**config.mk**
```make
export PLATFORM = asap7
export DESIGN_NAME = crossbar_arbiter
export DESIGN_NICKNAME = d
export VERILOG_FILES = /design/src/rtl/crossbar_arbiter.sv
export SDC_FILE = /design/constraint.sdc
export NUM_CORES = 1
export LEC_CHECK = 0
export BUFFER_PORTS_ARGS = -buffer_cell BUFx2_ASAP7_75t_R
export CAP_MARGIN = 25
export CORE_AREA = 1 1 23.5 23.7
export CORNER = TC
export CTS_CLUSTER_SIZE = 20
export DETAILED_ROUTE_END_ITERATION = 10
export DIE_AREA = 0 0 24.5 24.7
export HOLD_SLACK_MARGIN = 3.0
export RECOVER_POWER = 25
export SETUP_SLACK_MARGIN = 10.0
export SYNTH_ARGS = -nofsm -noshare
export SYNTH_HDL_FRONTEND = slang
export SYNTH_SLANG_ARGS = --single-unit
```
**constraint.sdc**
```tcl
# times in ps, capacitances in fF
create_clock -name i_clk -period 1080 [get_ports i_clk]
set_clock_uncertainty 15 [all_clocks]
set_input_delay 108 -clock i_clk [delete_from_list [all_inputs] [get_ports i_clk]]
set_output_delay 108 -clock i_clk [all_outputs]
set_load 10 [all_outputs]
```
**src/rtl/crossbar_arbiter.sv**
```systemverilog
// crossbar_arbiter: round-robin egress arbiter that grants one crossbar point and muxes its AXI-Stream packet out.
module crossbar_arbiter #(
    parameter int          P_SRC_NUM = 8,
    parameter logic [15:0] P_TIMEOUT = 16'd64,
    localparam int         SW        = $clog2(P_SRC_NUM)
) (
    input  logic                    i_clk,
    input  logic                    i_rst,
    input  logic [P_SRC_NUM-1:0]    i_trans_req,
    output logic [P_SRC_NUM-1:0]    o_trans_grant,
    input  logic [P_SRC_NUM-1:0]    s_axis_tvalid,
    input  logic [64*P_SRC_NUM-1:0] s_axis_tdata,
    input  logic [P_SRC_NUM-1:0]    s_axis_tlast,
    input  logic [8*P_SRC_NUM-1:0]  s_axis_tkeep,
    output logic [P_SRC_NUM-1:0]    s_axis_tready,
    output logic                    m_axis_tx_tvalid,
    output logic [63:0]             m_axis_tx_tdata,
    output logic                    m_axis_tx_tlast,
    output logic [7:0]              m_axis_tx_tkeep,
    output logic                    m_axis_tx_tuser,
    input  logic                    m_axis_tx_tready,
    output logic                    o_busy,
    output logic [SW-1:0]           o_grant_id,
    output logic                    o_timeout,
    output logic [15:0]             o_pkt_cnt
);
    typedef enum logic [1:0] {IDLE, GRANT, WAIT, BUSY} state_t;
    localparam logic [SW:0] PN = (SW+1)'(P_SRC_NUM);
    state_t          state, state_n;
    logic [SW-1:0]   r_ptr, r_sel, nsel;
    logic [SW-1:0]   cand [P_SRC_NUM];
    logic [15:0]     r_to_cnt;
    logic            found, active, sel_valid, pkt_done, to_hit;
    // cand[k] is the k-th source after r_ptr, wrapped modulo P_SRC_NUM
    for (genvar k = 0; k < P_SRC_NUM; k++) begin : g_cand
        logic [SW:0] sum;
        assign sum     = {1'b0, r_ptr} + (SW+1)'(k + 1);
        assign cand[k] = sum >= PN ? SW'(sum - PN) : SW'(sum);
    end
    always_comb begin
        found = 1'b0;
        nsel  = r_ptr;
        for (int k = P_SRC_NUM - 1; k >= 0; k--) begin
            if (i_trans_req[cand[k]]) begin
                found = 1'b1;
                nsel  = cand[k];
            end
        end
    end
    assign active           = state == WAIT || state == BUSY;
    assign sel_valid        = s_axis_tvalid[r_sel];
    assign m_axis_tx_tvalid = active & sel_valid;
    assign m_axis_tx_tdata  = active ? s_axis_tdata[64*r_sel +: 64] : 64'd0;
    assign m_axis_tx_tlast  = active & s_axis_tlast[r_sel];
    assign m_axis_tx_tkeep  = active ? s_axis_tkeep[8*r_sel +: 8] : 8'hFF;
    assign m_axis_tx_tuser  = 1'b0;
    assign s_axis_tready    = active ? P_SRC_NUM'(m_axis_tx_tready) << r_sel : '0;
    assign pkt_done         = m_axis_tx_tvalid & m_axis_tx_tready & m_axis_tx_tlast;
    assign to_hit           = state == WAIT && !sel_valid && r_to_cnt == P_TIMEOUT - 16'd1;
    assign o_timeout        = to_hit;
    assign o_busy           = active;
    assign o_grant_id       = r_sel;
    always_comb begin
        state_n = state;
        case (state)
            IDLE:    state_n = found ? GRANT : IDLE;
            GRANT:   state_n = WAIT;
            WAIT:    state_n = pkt_done ? IDLE : sel_valid ? BUSY : to_hit ? IDLE : WAIT;
            default: state_n = pkt_done ? IDLE : BUSY;
        endcase
    end
    always_ff @(posedge i_clk) begin
        if (i_rst) begin
            state         <= IDLE;
            r_ptr         <= SW'(P_SRC_NUM - 1);
            r_sel         <= '0;
            o_trans_grant <= '0;
            r_to_cnt      <= '0;
            o_pkt_cnt     <= '0;
        end else begin
            state         <= state_n;
            o_trans_grant <= (state == IDLE && found) ? P_SRC_NUM'(1) << nsel : '0;
            if (state == IDLE && found) begin
                r_sel <= nsel;
                r_ptr <= nsel;
            end
            r_to_cnt <= state == WAIT ? r_to_cnt + 16'd1 : 16'd0;
            if (pkt_done && o_pkt_cnt != 16'hFFFF)
                o_pkt_cnt <= o_pkt_cnt + 16'd1;
        end
    end
endmodule

```
==> flow_summary.toml, run 1 <==
[run_status]
status = "finished, violations left"
violations = "max-slew violations"

[clock_tree]
cts_buffers = 5
cts_setup_buffers = 0
clk_path_buf_depth = 2
cts_tree = "done"
path_clk_slew_ps = 20
cts_root_buffer = "BUFx8"
postCtsResizedCells = 0
clock-sinks = 48
clk_latency_ps = 50
htreeDepth = 2
cts-hold-fix-buffers = 0

[setup_path]
crit_required_ps = 957
path_cells = "INVx3 -> BUFx3 -> OA211x2 -> OR3x1 -> AOI21x1 -> BUFx2"
crit_buf_inv = 3
crit_slowest_cell = "DFFHQNx3"
crit_family = "buffers and inverters"
arrival_ps = 632
end_kind = "primary output"
worstSetupPathType = "reg2out"
slowest_delay_ps = 127
cp_max_fo = 100
start_kind = "register"

[timing]
tns_ps = 0
period_minus_slack_ps = 755
worstMarginPinSlew_ps = 361
setup_viol = 0
fmax_ghz = 1.33
rsz0062_at_grt = "no"
worst_hold_slack_ps = 51.0
relSlewSlack_pct = -13.0
slew_viol_final = 65
timing_hold_violations_final = 0
fin_crit_sh_pct = 69.9

[pwr]
peakVddDrop_mv = 1.29
powerDensity_nw_per_um2 = 4460
p_leak_uw = 0.165

[routing]
drt-m2-wl_mm = 2.29
wirelength_mm = 7.05
ant_nets = 0
wl_m3_mm = 2.59
dr_wl_m4_mm = 1.26
vias = 17400
viasPerCell = 7.48
dr.pass1.iters = 4
drcViolationCount = 0
drt_iter0_drc = 490
wl_per_cell_um = 3.03

[die]
die-area_um2 = 605
core_um2 = 503
die_w_um = 24.5
dieHeight_um = 24.7
num_rows = 83
design.portCount = 715
start_util_pct = 29.0

[global_routing]
grt_pass1_vias = 15300
gr-total-overflow = 0
grt_max_degree = 176
grtUsageTotal_pct = 13.1
grt_first_pass_wirelength_mm = 9.62

[yosys]
netlist.area_leader.share_pct = 24.1
synthCells = 1567
yosysWarningCount = 1
synth.distinct_cells = 38
synthTopCellsByArea = "OA211x2 (24%), NAND2x1 (18%), DFFHQNx1 (9.6%)"
synth.avg_cell_area_um2 = 0.0933
synth_top_area_cell = "OA211x2"
seq_area_frac_synth_pct = 9.57
ys_seq_elements = 48
syn_nets = 2170
netlist_area_um2 = 146

[flow_run]
maxCapViolations = 0

[final_layout]
diodes = 0
regArea_um2 = 14.1
final_cell_mix = "BUFx2 (713), INVx1 (308), OA211x2 (302)"
fill_cells = 2784
nets = 2762
drive_gt1_share_pct = 53.3
layout_commonest_cell = "BUFx2"
syn2layout_area_growth_pct = 33.9
multiInputGateArea_um2 = 108

[min_path]
holdCritPathClass = "reg2reg"

[placement]
dp_hpwl_mm = 5.81
portBuffers = 713
place_congestion = 0.666
==> area by class of cell <==
type	count	area share (%)
multi-input combinational	1069	55.2
timing repair buffer	723	27.3
sequential	48	7.20
inverter	311	7.00
tap	166	2.47
clock buffer	6	0.670
clock inverter	2	0.0968
tie	1	0.0223
==> registers in the layout (all words and copies together), names as in the netlist <==
register and count:
r_ptr 3, o_trans_grant 8, o_grant_id 3, o_pkt_cnt 16, r_to_cnt 16, state 2
==> cells in the mapped netlist <==
cell      instances
AO21x1           47
BUFx2           132
AND3x2            2
AND4x1            8
AND3x1           35
NAND2x1         294
OAI21x1           9
AOI21x1          67
OR3x2             2
BUFx4f            1
AO32x1            1
AOI221x1          1
OR4x1             8
AND2x4            1
OA22x2            1
OA21x2           12
AOI22x1           1
BUFx12f           1
OR5x1             4
DFFHQNx1         48
BUFx3             2
NOR2x1            8
AO211x2           3
BUFx6f            2
AND2x2           45
INVx1           310
MAJx2             1
OR3x1           157
AO221x1           1
XNOR2x2          11
AND5x1            2
NOR3x1            8
XOR2x2            4
INVx4             1
AOI211x1          4
OA211x2         302
TIELOx1           1
OR2x2            30
==> power by group <==
| group | total (µW) | switching [µW] | internal, µW |
|---|---|---|---|
| clock network | 45.7 | 19.6 | 26.1 |
| registers | 95.2 | 29.3 | 65.9 |
| logic | 733 | 404 | 329 |
==> stage by stage <==
| step | std cells | power [µW] | setup WS (ps) | utilization (%) | instance area [µm²] |
|---|---|---|---|---|---|
| after global placement | 2317 | 816 | 427 | 38.5 | 194 |
| final | 2326 | 874 | 325 | 38.9 | 196 |
| after global routing | 2326 | 900 | 308 | 38.9 | 196 |
| after CTS | 2325 | 865 | 358 | 38.8 | 195 |
| after detailed placement | 2317 | 819 | 415 | 38.5 | 194 |
| after floorplan | 1567 | 706 | 635 | - | 146 |
==> path summary, 6_finish.rpt <==
path                              startpoint                    endpoint  slack [ps]  cells after the start
setup / recovery  o_grant_id[0]$_SDFFE_PP0P_          m_axis_tx_tdata[8]         325                      6
hold / removal        r_to_cnt[4]$_SDFF_PP0_      r_to_cnt[4]$_SDFF_PP0_          51                      2
setup reg to reg  o_grant_id[1]$_SDFFE_PP0P_  o_pkt_cnt[12]$_SDFFE_PP0P_         450                      8
hold reg to reg       r_to_cnt[4]$_SDFF_PP0_      r_to_cnt[4]$_SDFF_PP0_          51                      2
==> metal layers <==
layer	share of wire, %	global-route usage [%]
M2	32	27.8
M3	37	20.8
M4	18	7.49
M5	13	9.76
M6	0.014	0
M7	0	0
==> tightest hold or removal path: stages (launching register included) <==
cell and delay [ps]:
DFFHQNx1 55, NAND2x1 10, AND3x1 15
==> cells by family after synthesis <==
| group | Yosys count | share of synthesized area, % |
|---|---|---|
| compound gates | 449 | 35.3 |
| xor+xnor | 15 | 1.65 |
| fa+ha+maj | 1 | 0.0897 |
| buf+inv | 449 | 16.5 |
| flops | 48 | 9.57 |
| other cells | 1 | 0.0299 |
| simple gates | 604 | 36.9 |
(Power assumes the default switching activity.)
==> run 2, diff against run 1 <==
Clock period 1080 ps to 620 ps, I/O delays scaled along.
==> run 2 against run 1 <==
Net effect: the flow still finishes with violations (max-slew violations); count of clock-buffer cells in the layout down 1; critical path type unchanged; flip-flop and latch count is the same; power grew 73%; sequential power rose by 47%; global-route usage fell by 0.068 points; sequential share of layout area is essentially flat; register-to-register slack got worse by 330 ps.
==> flow_summary.toml, run 2 (synthesis gave the netlist of run 1 again) <==
[run_status]
status = "finished, violations left"
violations = "max-slew violations"

[final_layout]
drive_gt1_share_pct = 53.5
final_cell_mix = "BUFx2 (713), INVx1 (308), OA211x2 (302)"
layout_commonest_cell = "BUFx2"
nets = 2769
largest_registers = "o_pkt_cnt (16), r_to_cnt (16), o_trans_grant (8)"
regArea_um2 = 14.1
utilization_pct = 38.9
instances_no_fill = 2333
multiInputGateArea_um2 = 108
fill_cells = 2753
diodes = 0
syn2layout_area_growth_pct = 34.1

[routing]
vias = 17700
ant_nets = 0
wirelength_mm = 7.03
wl_m3_mm = 2.61
drt_iter0_drc = 487
viasPerCell = 7.59
dr.pass1.iters = 5
wl_per_cell_um = 3.01
dr_wl_m4_mm = 1.27
drt-m2-wl_mm = 2.30
drcViolationCount = 0

[global_routing]
grt_max_degree = 156
grtUsageTotal_pct = 13.0
grt_pass1_vias = 15400
gr-total-overflow = 0
grt_first_pass_wirelength_mm = 9.59

[die]
start_util_pct = 29.0
dieHeight_um = 24.7
die_w_um = 24.5
num_rows = 83
die-area_um2 = 605
design.portCount = 715
core_um2 = 503

[placement]
placed_cells = 2325
place_congestion = 0.687
dp_hpwl_mm = 5.75
portBuffers = 713

[setup_path]
crit_required_ps = 543
crit_slowest_cell = "OA211x2"
worstSetupPathType = "reg2out"
path_cells = "BUFx3 -> OA211x2 -> OR3x1 -> AOI21x1 -> BUFx2"
start_kind = "register"
reg2reg_depth = 8
cp_max_fo = 89
regToRegStartpoint = "o_grant_id[0]$_SDFFE_PP0P_"
arrival_ps = 496
slowest_delay_ps = 115
crit_buf_inv = 2
regToRegEndpoint = "o_pkt_cnt[12]$_SDFFE_PP0P_"
rrSetupSlack_ps = 119
end_kind = "primary output"
crit_family = "compound AO/OA/AOI/OAI gates"

[timing]
fmax_ghz = 1.75
period_minus_slack_ps = 573
setup_viol = 0
relSlewSlack_pct = -8.08
worstMarginPinSlew_ps = 346
slew_viol_final = 37
rsz0062_at_grt = "no"
timing_hold_violations_final = 0
fin_crit_sh_pct = 92.3
tns_ps = 0

[flow_run]
maxCapViolations = 0

[pwr]
powerDensity_nw_per_um2 = 7700
p_total_uw = 1510
peakVddDrop_mv = 3.21
p_leak_uw = 0.165

[clock_tree]
cts_tree = "done"
path_clk_slew_ps = 19
clk_path_buf_depth = 2
postCtsResizedCells = 0
clock-sinks = 48
cts-hold-fix-buffers = 0
cts_setup_buffers = 0
clk_latency_ps = 51
htreeDepth = 2
cts_root_buffer = "BUFx8"
cts_buffers = 5

[min_path]
hold_path_depth = 2
hold_start = "i_rst"
min_to = "o_pkt_cnt[15]$_SDFFE_PP0P_"
holdCritPathClass = "in2reg"
## run 2: cell count changes in the layout (fill, tap and decap cells not counted)
cell / change
INVx6: -1
BUFx10: -2
BUFx3: +4
BUFx6f: +6
CKINVDCx5p33: +1
BUFx24: -2
INVx3: +1
## run 2: stage by stage
step | hold WS (ps) | area (µm²) | setup slack, ps
final | 24.9 | 196 | 47.5
after CTS | 23.3 | 196 | 86.2
after global placement | 50.6 | 195 | 111
after floorplan | 48.5 | 146 | 220
after global routing | 23.4 | 196 | 58.7
after detailed placement | 50.2 | 195 | 112
## run 2: area by class of cell
cell class / instances / area share (%)
clock buffers: 5 / 0.446
clock inverters: 3 / 0.238
inverters: 311 / 6.99
multi-input cells: 1069 / 55.1
flip-flops and latches: 48 / 7.19
well taps: 166 / 2.47
tie cells: 1 / 0.0223
repair buffers: 730 / 27.5
## run 2: worst max-delay path by stage
stage,start,end,slack [ps],cells after the start
after floorplan,r_to_cnt[0]$_SDFF_PP0_,r_to_cnt[15]$_SDFF_PP0_,220,8
after global placement,o_grant_id[0]$_SDFFE_PP0P_,o_pkt_cnt[12]$_SDFFE_PP0P_,111,8
after detailed placement,o_grant_id[0]$_SDFFE_PP0P_,o_pkt_cnt[12]$_SDFFE_PP0P_,112,8
after CTS,o_grant_id[1]$_SDFFE_PP0P_,m_axis_tx_tkeep[5],86,7
after global routing,o_grant_id[1]$_SDFFE_PP0P_,m_axis_tx_tdata[62],59,6
final,o_grant_id[0]$_SDFFE_PP0P_,m_axis_tx_tdata[54],47,5
## run 2: report_power, final
part / switching (µW) / leakage (µW) / total, µW / internal (µW)
logic: 733 / 0.153 / 1300 / 572
registers: 24.9 / 0.0109 / 140 / 115
clock network: 34.2 / 0.00149 / 64.3 / 30.1
## run 2: per-layer routing
| layer | GRT usage, % | up-vias |
|---|---|---|
| M4 | 7.52 | 526 |
| M7 | 0 | - |
| M2 | 27.9 | 8956 |
| M5 | 9.20 | 12 |
| M1 | - | 6468 |
| M3 | 20.7 | 1751 |
| M6 | 0 | 2 |
==> run 3, diff against run 2 <==
Settings changed: RECOVER_POWER 25 to 100, TNS_END_PERCENT set to 30.
Clock period 620 ps to 700 ps, I/O delays scaled along.
==> run 3 against run 2 <==
Net effect: the flow still finishes with violations (max-slew violations); register-to-register slack better by 21 ps; sequential power hardly changed; cell area is 0.11% higher; combinational power is 12% lower; global-route usage hardly changed; via count is 1.3% lower; cell count is 0.17% lower; power is 11% lower; routed wire length hardly changed; critical path type unchanged.
==> flow_summary.toml, run 3 (synthesis gave the netlist of run 1 again) <==
[clock_tree]
clk_latency_ps = 51
cts_buffers = 5
clock-sinks = 48
cts_root_buffer = "BUFx8"
cts_tree = "done"
path_clk_slew_ps = 21
cts-hold-fix-buffers = 0
clk_path_buf_depth = 2
cts_setup_buffers = 0
htreeDepth = 2
postCtsResizedCells = 0

[timing]
timing_hold_violations_final = 0
setup_viol = 0
fin_crit_sh_pct = 92.1
slew_viol_final = 193
fmax_ghz = 1.55
tns_ps = 0
period_minus_slack_ps = 645
worstMarginPinSlew_ps = 453
relSlewSlack_pct = -41.6
rsz0062_at_grt = "no"

[routing]
viasPerCell = 7.51
wirelength_mm = 7.03
vias = 17500
wl_per_cell_um = 3.02
dr.pass1.iters = 4
drcViolationCount = 0
drt_iter0_drc = 456
ant_nets = 0

[pwr]
power_frac_seq_pct = 10.5
p_leak_uw = 0.166
p_int_uw = 641
peakVddDrop_mv = 2.12
powerDensity_nw_per_um2 = 6860
p_sw_uw = 704
swShare_pct = 52.3
combPwrFrac_pct = 85.3
p_clk_share_pct = 4.2
p_total_uw = 1350

[final_layout]
drive_gt1_share_pct = 53.2
syn2layout_area_growth_pct = 34.2
final_cell_mix = "BUFx2 (714), INVx1 (309), OA211x2 (302)"
layout_commonest_cell = "BUFx2"
nets = 2765
largest_registers = "o_pkt_cnt (16), r_to_cnt (16), o_trans_grant (8)"
diodes = 0
utilization_pct = 39.0

[min_path]
holdCritPathClass = "in2reg"

[placement]
dp_hpwl_mm = 5.81
portBuffers = 713
place_congestion = 0.690

[setup_path]
arrival_ps = 560
start_kind = "register"
worstSetupPathType = "reg2out"
crit_required_ps = 615
end_kind = "primary output"
cp_max_fo = 44

[die]
design.portCount = 715
die_w_um = 24.5
num_rows = 83
die-area_um2 = 605
dieHeight_um = 24.7
core_um2 = 503
start_util_pct = 29.0

[global_routing]
grtUsageTotal_pct = 13.0
grt_pass1_vias = 15200
grt_first_pass_wirelength_mm = 9.57
gr-total-overflow = 0
grt_max_degree = 165

[run_status]
status = "finished, violations left"
violations = "max-slew violations"

[flow_run]
maxCapViolations = 0
==> run 3: changes by cell type in the layout (fill, tap and decap cells not counted) <==
cell / before / now
DFFHQNx3: 3 / 2
BUFx10: 1 / 3
BUFx6f: 6 / 1
AND3x1: 35 / 36
BUFx2: 713 / 714
INVx1: 308 / 309
DFFHQNx1: 44 / 45
AND3x2: 2 / 1
OR3x1: 157 / 158
BUFx4f: 0 / 1
OR3x2: 2 / 1
BUFx3: 10 / 5
BUFx24: 0 / 2
INVx3: 4 / 3
==> run 3: final timing paths <==
check	start	end	slack (ps)	cells after the start
worst max-delay path	state[1]$_SDFF_PP0_	m_axis_tx_tdata[51]	55	3
worst min register to register	r_to_cnt[4]$_SDFF_PP0_	r_to_cnt[4]$_SDFF_PP0_	53	2
worst max register to register	o_grant_id[0]$_SDFFE_PP0P_	o_pkt_cnt[12]$_SDFFE_PP0P_	140	8
worst min-delay path	i_rst	o_pkt_cnt[15]$_SDFFE_PP0P_	32	2
==> run 3: power by group through the flow <==
stage / clock network, µW / registers (µW) / logic, µW
2_1_floorplan: 0 / 108 / 981
3_3_place_gp: 0 / 145 / 1120
3_5_place_dp: 0 / 145 / 1120
4_1_cts: 57.7 / 142 / 1120
5_1_grt: 60.5 / 143 / 1180
6_report: 57.1 / 141 / 1150
==> run 3: cell type report <==
class,instances,area [µm²]
fill,2776,307
multi-input combinational,1069,108
timing repair buffer,726,54.2
sequential,48,14.1
inverter,311,13.7
tap,166,4.84
clock buffer,5,0.875
clock inverter,3,0.467
tie,1,0.0437
==> run 3: worst max-delay path: stages, from the launching register on <==
cell and delay [ps]:
DFFHQNx1 218, BUFx3 129, AOI21x1 33, BUFx2 47
==> run 3: per-layer routing <==
layer | part of all wire, % | wire, µm | vias up | GRT usage [%]
M1 | - | - | 6460 | -
M2 | 33 | 2320 | 8801 | 28.2
M3 | 37 | 2600 | 1695 | 20.6
M4 | 18 | 1250 | 521 | 7.51
M5 | 12 | 853 | 8 | 8.98
M6 | 0 | 0 | 0 | 0
M7 | 0 | 0 | - | 0
==> run 3: metrics by stage <==
step / cells / setup slack, ps / area (µm²) / hold slack [ps]
finish: 2329 / 55.2 / 196 / 31.7
global route: 2329 / 46.4 / 196 / 30.3
CTS: 2327 / 122 / 196 / 31.2
detailed placement: 2319 / 178 / 194 / 53.0
global placement: 2319 / 180 / 194 / 50.6
floorplan: 1567 / 293 / 146 / 48.5
